==> config.mk <==
export PLATFORM = ihp-sg13g2
export DESIGN_NAME = pipelined_alu_flat
export DESIGN_NICKNAME = d
export VERILOG_FILES = /design/src/rtl/pipelined_alu_if.sv /design/src/rtl/pipelined_alu.sv /design/src/flat_wrapper.sv
export SDC_FILE = /design/constraint.sdc
export NUM_CORES = 1
export LEC_CHECK = 0
export ABC_AREA = 1
export BUFFER_PORTS_ARGS = -buffer_cell sg13g2_buf_2
export CAP_MARGIN = 20
export CORE_AREA = 22 22 87 154
export CTS_BUF_LIST = sg13g2_buf_8
export DETAILED_ROUTE_END_ITERATION = 10
export DIE_AREA = 0 0 109 176
export PLACE_DENSITY = 0.9
export SLEW_MARGIN = 15
export SYNTH_ARGS = -nofsm -noshare
export SYNTH_HDL_FRONTEND = slang
export SYNTH_SLANG_ARGS = --single-unit
export TNS_END_PERCENT = 5
==> constraint.sdc <==
create_clock -name clk -period 4.4 [get_ports clk]
set_clock_uncertainty 0.15 [all_clocks]
set_input_delay 0.66 -clock clk [delete_from_list [all_inputs] [get_ports clk]]
set_output_delay 0.66 -clock clk [all_outputs]
set_load 0.005 [all_outputs]
==> src/rtl/pipelined_alu_if.sv <==
// Request/response bundle for pipelined_alu.
// master drives requests and out_ready_i; slave is the ALU side.
interface pipelined_alu_if #(
    parameter int DWIDTH = 8
) ();
    logic              in_valid_i;
    logic              in_ready_o;
    logic [2:0]        sel_i;
    logic [DWIDTH-1:0] op1_i;
    logic [DWIDTH-1:0] op2_i;
    logic              flush_i;
    logic              out_valid_o;
    logic              out_ready_i;
    logic [DWIDTH-1:0] res_o;
    logic              zero_o;
    logic              neg_o;
    logic              carry_o;
    logic              ovf_o;
    logic              busy_o;

    modport master (
        output in_valid_i, sel_i, op1_i, op2_i, flush_i, out_ready_i,
        input  in_ready_o, out_valid_o, res_o,
        input  zero_o, neg_o, carry_o, ovf_o, busy_o
    );

    modport slave (
        input  in_valid_i, sel_i, op1_i, op2_i, flush_i, out_ready_i,
        output in_ready_o, out_valid_o, res_o,
        output zero_o, neg_o, carry_o, ovf_o, busy_o
    );
endinterface

==> src/rtl/pipelined_alu.sv <==
// Pipelined ALU: combinational op then STAGES elastic register stages.
// Ports: clk, rst (async active-low), bus (pipelined_alu_if.slave).
module pipelined_alu #(
    parameter int DWIDTH = 8,
    parameter int STAGES = 3
) (
    input logic           clk,
    input logic           rst,
    pipelined_alu_if.slave bus
);
    localparam int SHW = $clog2(DWIDTH);
    localparam int MSB = DWIDTH - 1;

    typedef struct packed {
        logic [DWIDTH-1:0] res;
        logic              zero;
        logic              neg;
        logic              carry;
        logic              ovf;
    } ent_t;

    ent_t              alu_d;
    ent_t              data_q [STAGES];
    logic [STAGES-1:0] valid_q;
    logic [STAGES-1:0] adv;
    logic              in_rdy;
    logic              accept;

    logic [DWIDTH:0]   sum;
    logic [DWIDTH:0]   dif;
    logic [SHW-1:0]    sh;
    logic [DWIDTH-1:0] a;
    logic [DWIDTH-1:0] b;

    assign a   = bus.op1_i;
    assign b   = bus.op2_i;
    assign sh  = b[SHW-1:0];
    assign sum = {1'b0, a} + {1'b0, b};
    assign dif = {1'b0, a} - {1'b0, b};

    always_comb begin
        alu_d = '0;
        unique case (bus.sel_i)
            3'd0: begin
                alu_d.res   = sum[DWIDTH-1:0];
                alu_d.carry = sum[DWIDTH];
                alu_d.ovf   = (a[MSB] == b[MSB]) && (sum[MSB] != a[MSB]);
            end
            3'd1: begin
                // top bit of the widened difference is the borrow
                alu_d.res   = dif[DWIDTH-1:0];
                alu_d.carry = dif[DWIDTH];
                alu_d.ovf   = (a[MSB] != b[MSB]) && (dif[MSB] != a[MSB]);
            end
            3'd2: alu_d.res = a & b;
            3'd3: alu_d.res = a | b;
            3'd4: alu_d.res = a ^ b;
            3'd5: alu_d.res = a << sh;
            3'd6: alu_d.res = a >> sh;
            3'd7: alu_d.res = $signed(a) >>> sh;
            default: alu_d.res = '0;
        endcase
        alu_d.zero = (alu_d.res == '0);
        alu_d.neg  = alu_d.res[MSB];
    end

    // A stage may load when it is empty or its contents move on.
    always_comb begin
        logic nxt;
        adv = '0;
        nxt = !valid_q[STAGES-1] || bus.out_ready_i;
        adv[STAGES-1] = nxt;
        for (int k = STAGES - 2; k >= 0; k--) begin
            nxt    = !valid_q[k] || nxt;
            adv[k] = nxt;
        end
    end

    // rst term keeps in_ready low while reset is held.
    assign in_rdy = rst && !bus.flush_i && adv[0];
    assign accept = bus.in_valid_i && in_rdy;

    always_ff @(posedge clk or negedge rst) begin
        if (!rst) begin
            valid_q <= '0;
            for (int k = 0; k < STAGES; k++) begin
                data_q[k] <= '0;
            end
        end else if (bus.flush_i) begin
            valid_q <= '0;
        end else begin
            if (adv[0]) begin
                valid_q[0] <= accept;
                if (accept) begin
                    data_q[0] <= alu_d;
                end
            end
            for (int k = 1; k < STAGES; k++) begin
                if (adv[k]) begin
                    valid_q[k] <= valid_q[k-1];
                    if (valid_q[k-1]) begin
                        data_q[k] <= data_q[k-1];
                    end
                end
            end
        end
    end

    assign bus.in_ready_o  = in_rdy;
    assign bus.out_valid_o = valid_q[STAGES-1];
    assign bus.res_o       = data_q[STAGES-1].res;
    assign bus.zero_o      = data_q[STAGES-1].zero;
    assign bus.neg_o       = data_q[STAGES-1].neg;
    assign bus.carry_o     = data_q[STAGES-1].carry;
    assign bus.ovf_o       = data_q[STAGES-1].ovf;
    assign bus.busy_o      = |valid_q;
endmodule

==> src/flat_wrapper.sv <==
// flat-port wrapper written by rule: the top's interface ports become plain ports
module pipelined_alu_flat 
#(
    parameter int DWIDTH = 8,
    parameter int STAGES = 3
)
  (clk, rst, bus_in_valid_i, bus_sel_i, bus_op1_i, bus_op2_i, bus_flush_i, bus_out_ready_i, bus_in_ready_o, bus_out_valid_o, bus_res_o, bus_zero_o, bus_neg_o, bus_carry_o, bus_ovf_o, bus_busy_o);
  pipelined_alu_if #(.DWIDTH(DWIDTH)) bus_i ();
  input logic clk;
  input logic rst;
  input wire logic [$bits(bus_i.in_valid_i)-1:0] bus_in_valid_i;
  input wire logic [$bits(bus_i.sel_i)-1:0] bus_sel_i;
  input wire logic [$bits(bus_i.op1_i)-1:0] bus_op1_i;
  input wire logic [$bits(bus_i.op2_i)-1:0] bus_op2_i;
  input wire logic [$bits(bus_i.flush_i)-1:0] bus_flush_i;
  input wire logic [$bits(bus_i.out_ready_i)-1:0] bus_out_ready_i;
  output wire logic [$bits(bus_i.in_ready_o)-1:0] bus_in_ready_o;
  output wire logic [$bits(bus_i.out_valid_o)-1:0] bus_out_valid_o;
  output wire logic [$bits(bus_i.res_o)-1:0] bus_res_o;
  output wire logic [$bits(bus_i.zero_o)-1:0] bus_zero_o;
  output wire logic [$bits(bus_i.neg_o)-1:0] bus_neg_o;
  output wire logic [$bits(bus_i.carry_o)-1:0] bus_carry_o;
  output wire logic [$bits(bus_i.ovf_o)-1:0] bus_ovf_o;
  output wire logic [$bits(bus_i.busy_o)-1:0] bus_busy_o;
  assign bus_i.in_valid_i = bus_in_valid_i;
  assign bus_i.sel_i = bus_sel_i;
  assign bus_i.op1_i = bus_op1_i;
  assign bus_i.op2_i = bus_op2_i;
  assign bus_i.flush_i = bus_flush_i;
  assign bus_i.out_ready_i = bus_out_ready_i;
  assign bus_in_ready_o = bus_i.in_ready_o;
  assign bus_out_valid_o = bus_i.out_valid_o;
  assign bus_res_o = bus_i.res_o;
  assign bus_zero_o = bus_i.zero_o;
  assign bus_neg_o = bus_i.neg_o;
  assign bus_carry_o = bus_i.carry_o;
  assign bus_ovf_o = bus_i.ovf_o;
  assign bus_busy_o = bus_i.busy_o;
  pipelined_alu #(.DWIDTH(DWIDTH), .STAGES(STAGES)) u_core (.clk(clk), .rst(rst), .bus(bus_i));
endmodule
==> impl_metrics.toml, run 1 <==
[run_status]
outcome = "finished, final reports clean"

[worst_setup_path]
crit_type = "in2reg"
path_delay_family = "simple AND/OR/NAND/NOR gates"
slowest_delay_ns = 0.27
path_cells = "buf_2 > buf_1 > nand2_1 > inv_1 > a21oi_1 > a21oi_1 > o21ai_1 > a21oi_1 > nor4_1 > nand3_1 > nor2_1 > nand2_1 > nor2_1 > nand2_1 > nand2_1"
cpMaxStageDelayCell = "nor4_1"
cp_common_cell = "nand2_1"
end_kind = "register"
crit_fanout = 8
worstPathArrival_ns = 2.17
cp_num_buf_inv = 3
worstSetupStartpointType = "input port"
worst_ep_required_time_ns = 4.30

[synthesis]
ys_warn_count = 1
yosysTopAreaCellShare_pct = 35.9
synth_area_sq_um = 4920
synth_most_common_cell = "nand2_1"
ys_types = 27
yosys-top-cells-area = "dfrbpq_1, nand2_1, nand3_1, inv_1, a21oi_1"
syn_inst = 399
yosys.area.top_type = "dfrbpq_1"
yosys-top-cells-count = "nand2_1, inv_1, nand3_1"
syn_nets = 423
synth_ff_type = "dfrbpq_1"
synth_seq_area_share_pct = 35.9
postSynthAreaPerCell_sq_um = 12.3
ys_ff_latch = 36

[global_routing]
grt_pass1_vias = 2654
grt_pass1_wl_um = 16600
grt_max_degree = 9
grtUsageTotal_pct = 7.78
antenna_found_initial = 0
grt_remaining_overflow = 0

[finish]
multi_input_area_sq_um = 2710
fill_cells = 459
area_delta_synth_final_pct = 11.2
fin_util_pct = 65.6
stdcell_area_sq_um = 5460
seq_area_sq_um = 1760
finalNetCount = 471
drive_gt1_share_pct = 15.6
antenna_cells = 0

[drt]
num_vias = 2880
drc = 0
final_antenna_net_count = 0
first_pass_iters = 4
wl_metal4_um = 1750
metal2Wirelength_um = 5190
routed_wl_um = 10200
detail_route.iter0.violations = 206
routedWlPerCell_um = 22.7
route.metal3.wl_um = 3270
via_per_inst = 6.41

[clocking]
post_cts_resized = 0
cts_made_buffers = 9
postCtsHoldBufs = 0
cts_tree = "built"
cts_setup_buffers = 0
clk_pin_slew_ns = 0.03
ctsHtreeMaxLevel = 3
cts.sinks = 36
clk_latency_ns = 0.17
cts_root_buffer = "buf_8"
clock_path_buffers = 2

[timing]
setup_viol = 0
tightest_slew_ns = 0.545
fmax_mhz = 440
final_hold_viol_count = 0
rsz0062_at_grt = "false"
drv_fanout = 0
period_minus_slack_ns = 2.27
fin_crit_sh_pct = 51.6
slew_headroom_pct = 78.3
drv_slew = 0
fin_setup_tns_ns = 0

[floorplanning]
die_area_sq_um = 19200
die_x_um = 109
fp-row-count = 34
fp.dieH_um = 176
start_util_pct = 59.0
ios = 39
core_area_sq_um = 8330
nWellTaps = 0

[place]
routabilityCongestion = 0.660
dp.final_hpwl_um = 8660
place_area_sq_um = 5230
port_buffers = 38

[power_and_ir_drop]
p_per_area_nw_per_um2 = 174
leakagePower_nw = 204
peakVddDrop_mv = 0.471

[min_path]
min-delay-path-class = "reg2reg"

[flow_run]
drv_cap = 0
path summary, 6_finish.rpt:
path,startpoint,endpoint,slack [ns],cells after the start
worst max-delay path,bus_op2_i[0],u_core.data_q[27],2.13,15
worst max register to register,u_core.valid_q[2],u_core.data_q[27],2.77,14
worst min register to register,u_core.bus.res_o[3],u_core.bus.res_o[3],0.13,2
worst min-delay path,u_core.bus.res_o[3],u_core.bus.res_o[3],0.13,2
min in group asynchronous,rst,u_core.valid_q[2],0.55,1
max in group asynchronous,rst,u_core.data_q[26],3.08,3
area by class of cell:
type	count	share of cell area, %
Multi-Input combinational cell	292	49.5
Sequential cell	36	32.3
Timing Repair Buffer	56	8.70
Inverter	52	5.21
Clock buffer	9	3.88
Clock inverter	4	0.398
worst min-delay path, stage by stage, from the launching register on:
cell,delay (ns)
dfrbpq_1,0.17
nand2_1,0.04
o21ai_1,0.04
cells in the final DEF (no fill, tap or decap):
master / count
a221oi_1: 1
a21o_1: 2
buf_1: 18
nand2_2: 21
nor3_2: 1
nor2_1: 30
dfrbpq_1: 36
a21oi_1: 29
nand3b_1: 1
and3_1: 4
o21ai_1: 28
nand2b_1: 8
xor2_1: 1
nor3_1: 9
a22oi_1: 10
nand3_1: 41
xnor2_1: 4
nor4_1: 2
nand4_1: 2
nor2b_1: 4
nand2_1: 79
mux2_1: 14
inv_1: 55
inv_2: 1
buf_2: 38
and2_1: 1
buf_8: 9
per-stage QoR:
| stage | setup slack (ns) | power (mW) | hold WS [ns] | std cells |
|---|---|---|---|---|
| after CTS | 2.18 | 0.957 | 0.140 | 449 |
| after detailed placement | 2.01 | 0.717 | 0.130 | 436 |
| after global placement | 2.00 | 0.709 | 0.127 | 436 |
| after global routing | 1.99 | 0.994 | 0.156 | 449 |
| after floorplan | 2.42 | 0.658 | 0.116 | 399 |
| final | 2.13 | 0.951 | 0.135 | 449 |
report_power, final:
group / internal (mW) / total [mW] / switching [mW]
clock: 0.152 / 0.238 / 0.0856
combinational: 0.0721 / 0.165 / 0.0924
sequential: 0.530 / 0.549 / 0.0188
kinds of logic (layout without fill, tap and decap cells):
| family | after synthesis | in the layout | synth area share [%] |
|---|---|---|---|
| simple gates | 203 | 203 | 34.9 |
| mux | 14 | 14 | 5.17 |
| buf+inv | 71 | 121 | 9.04 |
| xor+xnor | 5 | 5 | 1.48 |
| flops | 36 | 36 | 35.9 |
| compound gates | 70 | 70 | 13.5 |
sequential cells by signal, summed over array words and instances (netlist names):
signal and flops:
u_core.bus.res_o 7, u_core.valid_q 3, u_core.bus.zero_o 1, u_core.bus.ovf_o 1
u_core.bus.carry_o 1, u_core.bus.neg_o 1, u_core.data_q 22
metal layers:
metal	vias to the layer above	share of wire [%]	track usage (%)
Metal5	-	0	0
Metal2	1238	51	22.8
Metal3	214	32	8.40
Metal4	0	17	2.42
Metal1	1428	-	-
Note: power is estimated with default switching activity, not from simulation.
==> run 2: changes to the inputs <==
Settings changed: ABC_AREA 1 to 0, CORE_AREA 22 22 87 154 to 22 22 96 171, DIE_AREA 0 0 109 176 to 0 0 118 193, PLACE_DENSITY 0.9 to 0.87.
Clock period 4.4 ns to 2.1 ns, I/O delays scaled along.
==> impl_metrics.toml, run 2 <==
[timing]
fmax_mhz = 519
tightest_slew_ns = 0.359
final_hold_viol_count = 0
setup_viol = 0
period_minus_slack_ns = 1.93
fin_setup_tns_ns = 0
drv_slew = 0
slew_headroom_pct = 85.7
setup_ws_ns = 0.175
rsz0062_at_grt = "false"
drv_fanout = 0
fin_crit_sh_pct = 91.7

[worst_setup_path]
worstSetupStartpointType = "input port"
endpoint = "u_core.data_q[27]"
crit_fanout = 7
worstPathArrival_ns = 1.83
path_delay_family = "simple AND/OR/NAND/NOR gates"
crit_type = "in2reg"
cp-startpoint = "bus_op2_i[0]"
worst_ep_required_time_ns = 2.00
critical_path_depth = 11
slowest_delay_ns = 0.26
cpMaxStageDelayCell = "nor4_2"
worst-r2r-setup-slack_ns = 0.60
end_kind = "register"
path_cells = "buf_2 > buf_1 > buf_1 > nor2_1 > nor4_1 > a22oi_1 > nand4_1 > nor4_2 > nand4_1 > nor4_1 > a21o_1"
cp_num_buf_inv = 3
reg2reg_to = "u_core.data_q[27]"
reg2reg_depth = 8
r2r_start = "u_core.valid_q[1]"

[clocking]
cts_root_buffer = "buf_8"
cts_tree = "built"
clk_pin_slew_ns = 0.03
cts_setup_buffers = 0
clock_path_buffers = 2
cts.sinks = 36
ctsHtreeMaxLevel = 3
clk_latency_ns = 0.17
cts_made_buffers = 9
post_cts_resized = 0
postCtsHoldBufs = 0

[global_routing]
gr-usage-metal3_pct = 8.92
grt_use_metal2_pct = 28.4
grt_busiest_layer = "Metal2"
gr-usage-metal4_pct = 3.13
grt_remaining_overflow = 0
grt_pass1_wl_um = 22900
antenna_found_initial = 0
grt_pass1_vias = 3429
grt_max_degree = 9
grtUsageTotal_pct = 9.30

[run_status]
outcome = "finished, final reports clean"

[finish]
finalNetCount = 543
final_common_cell = "buf_1"
antenna_cells = 0
stdcell_area_sq_um = 6760
regMostFlops = "u_core.data_q"
layout_common_cells = "buf_1, buf_2, nor2_1"
fin_util_pct = 62.1
largest_reg_flops = 22
drive_gt1_share_pct = 12.1
area_delta_synth_final_pct = 7.97

[drt]
routed_wl_um = 15100
first_pass_iters = 4
detail_route.iter0.violations = 320
routedWlPerCell_um = 29.0
drc = 0
final_antenna_net_count = 0
num_vias = 3881
via_per_inst = 7.45

[synthesis]
yosysTopAreaCellShare_pct = 28.2
syn_inst = 459
postSynthAreaPerCell_sq_um = 13.6
yosys-top-cells-area = "dfrbpq_1, mux2_1, o21ai_1, nor2_1, nand2_1"
ys_warn_count = 1
synth_seq_area_share_pct = 28.2
synth_most_common_cell = "nor2_1"
yosys-top-cells-count = "nor2_1, dfrbpq_1, nand2_1, o21ai_1, mux2_1"
syn_nets = 483
synth_area_sq_um = 6260
ys_ff_latch = 36
ys_types = 37
synth_ff_type = "dfrbpq_1"
yosys.area.top_type = "dfrbpq_1"

[floorplanning]
core_area_sq_um = 10900
fp.dieH_um = 193
ios = 39
start_util_pct = 57.5
fp-row-count = 39
nWellTaps = 0
die_x_um = 118
die_area_sq_um = 22800

[min_path]
hold_depth = 2
min-delay-path-class = "reg2reg"

[power_and_ir_drop]
p_per_area_nw_per_um2 = 326
peakVddDrop_mv = 2.38
leakagePower_nw = 286

[flow_run]
drv_cap = 0

[place]
routabilityCongestion = 0.527
port_buffers = 38
dp.final_hpwl_um = 12500
place_area_sq_um = 6530
place_ws_ns = 0.0853
run 2: how the worst min path moves through the flow:
stage | startpoint | to | slack (ns)
after detailed placement | u_core.data_q[14] | u_core.data_q[14] | 0.13
after floorplan | u_core.data_q[12] | u_core.data_q[12] | 0.11
after CTS | u_core.data_q[14] | u_core.data_q[14] | 0.13
final | u_core.data_q[14] | u_core.data_q[14] | 0.14
after global placement | u_core.data_q[14] | u_core.data_q[14] | 0.12
after global routing | bus_flush_i | u_core.valid_q[2] | 0.13
run 2: kinds of logic (layout without fill, tap and decap cells):
logic type / count (synthesis) / in the layout / share of synthesized area [%]
simple gates: 224 / 224 / 33.2
compound gates: 87 / 87 / 14.8
buf+inv: 72 / 134 / 10.8
mux: 37 / 37 / 12.3
flops: 36 / 36 / 28.2
xor+xnor: 3 / 3 / 0.695
run 2: cell type report:
cell class / count / area (sq um)
sequential: 36 / 1760
timing repair buffer: 101 / 826
fill: 630 / 4140
multi-input combinational: 351 / 3820
inverter: 20 / 114
clock inverter: 4 / 21.8
clock buffer: 9 / 212
run 2: worst register-to-register path, stage by stage (launching register included):
cell	delay, ns
dfrbpq_1	0.19
nand3b_1	0.09
or2_1	0.10
nand4_1	0.12
a221oi_1	0.19
and2_1	0.16
nand4_1	0.09
nor4_1	0.15
a21o_1	0.13
run 2: layer usage:
metal	routed length, um	vias to the layer above
Metal1	-	1798
Metal2	7700	1736
Metal3	4580	343
Metal4	2810	4
Metal5	9	-
run 2: metrics by stage:
stage / power, mW / instances / hold WS (ns)
after global routing: 2.30 / 521 / 0.134
after CTS: 2.21 / 521 / 0.135
after global placement: 1.68 / 508 / 0.122
final: 2.20 / 521 / 0.136
after floorplan: 1.54 / 459 / 0.113
after detailed placement: 1.70 / 508 / 0.127
run 2: where the power goes:
group,switching [mW],internal (mW)
Combinational,0.256,0.236
Sequential,0.0541,1.15
Clock,0.184,0.320
Total,0.495,1.71
==> run 3: changes to the inputs <==
Settings changed: RECOVER_POWER from default to 25.
==> impl_metrics.toml, run 3 (synthesis gave the netlist of run 2 again) <==
[timing]
setup_viol = 0
slew_headroom_pct = 85.3
fin_setup_tns_ns = 0
rsz0062_at_grt = "false"
fmax_mhz = 519
drv_slew = 0
tightest_slew_ns = 0.369
period_minus_slack_ns = 1.93
fin_crit_sh_pct = 91.7
drv_fanout = 0
final_hold_viol_count = 0

[clocking]
cts_made_buffers = 9
clk_latency_ns = 0.17
post_cts_resized = 0
postCtsHoldBufs = 0
cts_root_buffer = "buf_8"
clk_pin_slew_ns = 0.03
cts.sinks = 36
cts_setup_buffers = 0
clock_path_buffers = 2
ctsHtreeMaxLevel = 3
cts_tree = "built"

[place]
place_area_sq_um = 6530
dp_cells = 508
port_buffers = 38
dp.final_hpwl_um = 12500
routabilityCongestion = 0.527

[flow_run]
drv_cap = 0

[power_and_ir_drop]
switching_share_pct = 22.5
p_int_mw = 1.69
p_seq_share_pct = 55.2
clockPowerShare_pct = 23.0
peakVddDrop_mv = 1.68
leakagePower_nw = 286
p_comb_share_pct = 21.8
p_per_area_nw_per_um2 = 324
switchingPower_mw = 0.491

[floorplanning]
core_area_sq_um = 10900
die_area_sq_um = 22800
fp-row-count = 39
fp.dieH_um = 193
start_util_pct = 57.5
ios = 39
die_x_um = 118
nWellTaps = 0

[finish]
stdcell_area_sq_um = 6740
fill_cells = 635
fin_util_pct = 61.8
multi_input_area_sq_um = 3820
final_common_cell = "buf_1"
area_delta_synth_final_pct = 7.59
regMostFlops = "u_core.data_q"
drive_gt1_share_pct = 9.60
layout_common_cells = "buf_1, nor2_1, dfrbpq_1"
instances_no_fill = 521
seq_area_sq_um = 1760
finalNetCount = 543
antenna_cells = 0
largest_reg_flops = 22

[global_routing]
grtUsageTotal_pct = 9.30
grt_max_degree = 9
grt_pass1_vias = 3429
grt_pass1_wl_um = 22900
grt_remaining_overflow = 0
antenna_found_initial = 0

[worst_setup_path]
end_kind = "register"
critical_path_depth = 11
path_cells = "buf_2 > buf_1 > buf_1 > nor2_1 > nor4_1 > a22oi_1 > nand4_1 > nor4_2 > nand4_1 > nor4_1 > a21o_1"
r2r_start = "u_core.valid_q[1]"
reg2reg_depth = 8
worst_ep_required_time_ns = 2.00
cp_num_buf_inv = 3
cpMaxStageDelayCell = "nor4_2"
crit_type = "in2reg"
cp-startpoint = "bus_op2_i[0]"
worstSetupStartpointType = "input port"
worstPathArrival_ns = 1.83
crit_fanout = 7
slowest_delay_ns = 0.26
path_delay_family = "simple AND/OR/NAND/NOR gates"

[drt]
first_pass_iters = 4
detail_route.iter0.violations = 345
drc = 0
routed_wl_um = 15100
num_vias = 3848
via_per_inst = 7.39
final_antenna_net_count = 0
routedWlPerCell_um = 28.9

[min_path]
hold_depth = 2
hold_start = "u_core.data_q[12]"
min-delay-path-class = "reg2reg"

[run_status]
outcome = "finished, final reports clean"
## run 3: cell types whose count changed in the layout (fill, tap and decap cells not counted)
cell,delta
buf_1,+13
buf_2,-13
## run 3: cell type report
cell class	instances	area share, %
inverters	20	1.70
multi-input cells	351	56.8
clock buffers	9	3.15
clock inverters	4	0.323
flip-flops and latches	36	26.2
repair buffers	101	11.9
## run 3: final timing paths
kind                       slack (ns)                end
min                              0.13  u_core.data_q[12]
max reg2reg                      0.60  u_core.data_q[27]
min reg2reg                      0.13  u_core.data_q[12]
max in group asynchronous        0.81  u_core.data_q[21]
max                              0.17  u_core.data_q[27]
min in group asynchronous        0.25  u_core.valid_q[2]
## run 3: routing by layer
layer / routed length, um / vias up / global-route usage (%)
Metal5: 10 / - / 0
Metal4: 2790 / 6 / 3.13
Metal3: 4590 / 329 / 8.92
Metal2: 7670 / 1719 / 28.4
Metal1: - / 1794 / -
## run 3: worst register-to-register path, stage by stage, from the launching register on
cell	delay [ns]
dfrbpq_1	0.19
nand3b_1	0.09
or2_1	0.10
nand4_1	0.12
a221oi_1	0.19
and2_1	0.16
nand4_1	0.09
nor4_1	0.15
a21o_1	0.13
## run 3: power groups by stage
| stage | Sequential (mW) | Combinational [mW] | Clock (mW) |
|---|---|---|---|
| after global routing | 1.22 | 0.521 | 0.536 |
| after global placement | 1.21 | 0.470 | 0 |
| after detailed placement | 1.22 | 0.485 | 0 |
| after floorplan | 1.20 | 0.347 | 0 |
| final | 1.21 | 0.476 | 0.502 |
| after CTS | 1.21 | 0.489 | 0.508 |
## run 3: through the flow
step | hold slack (ns) | setup WS, ns | power [mW]
global route | 0.134 | 0.140 | 2.28
finish | 0.134 | 0.174 | 2.19
global placement | 0.122 | 0.0631 | 1.68
CTS | 0.135 | 0.245 | 2.21
floorplan | 0.113 | 0.393 | 1.54
detailed placement | 0.127 | 0.0853 | 1.70
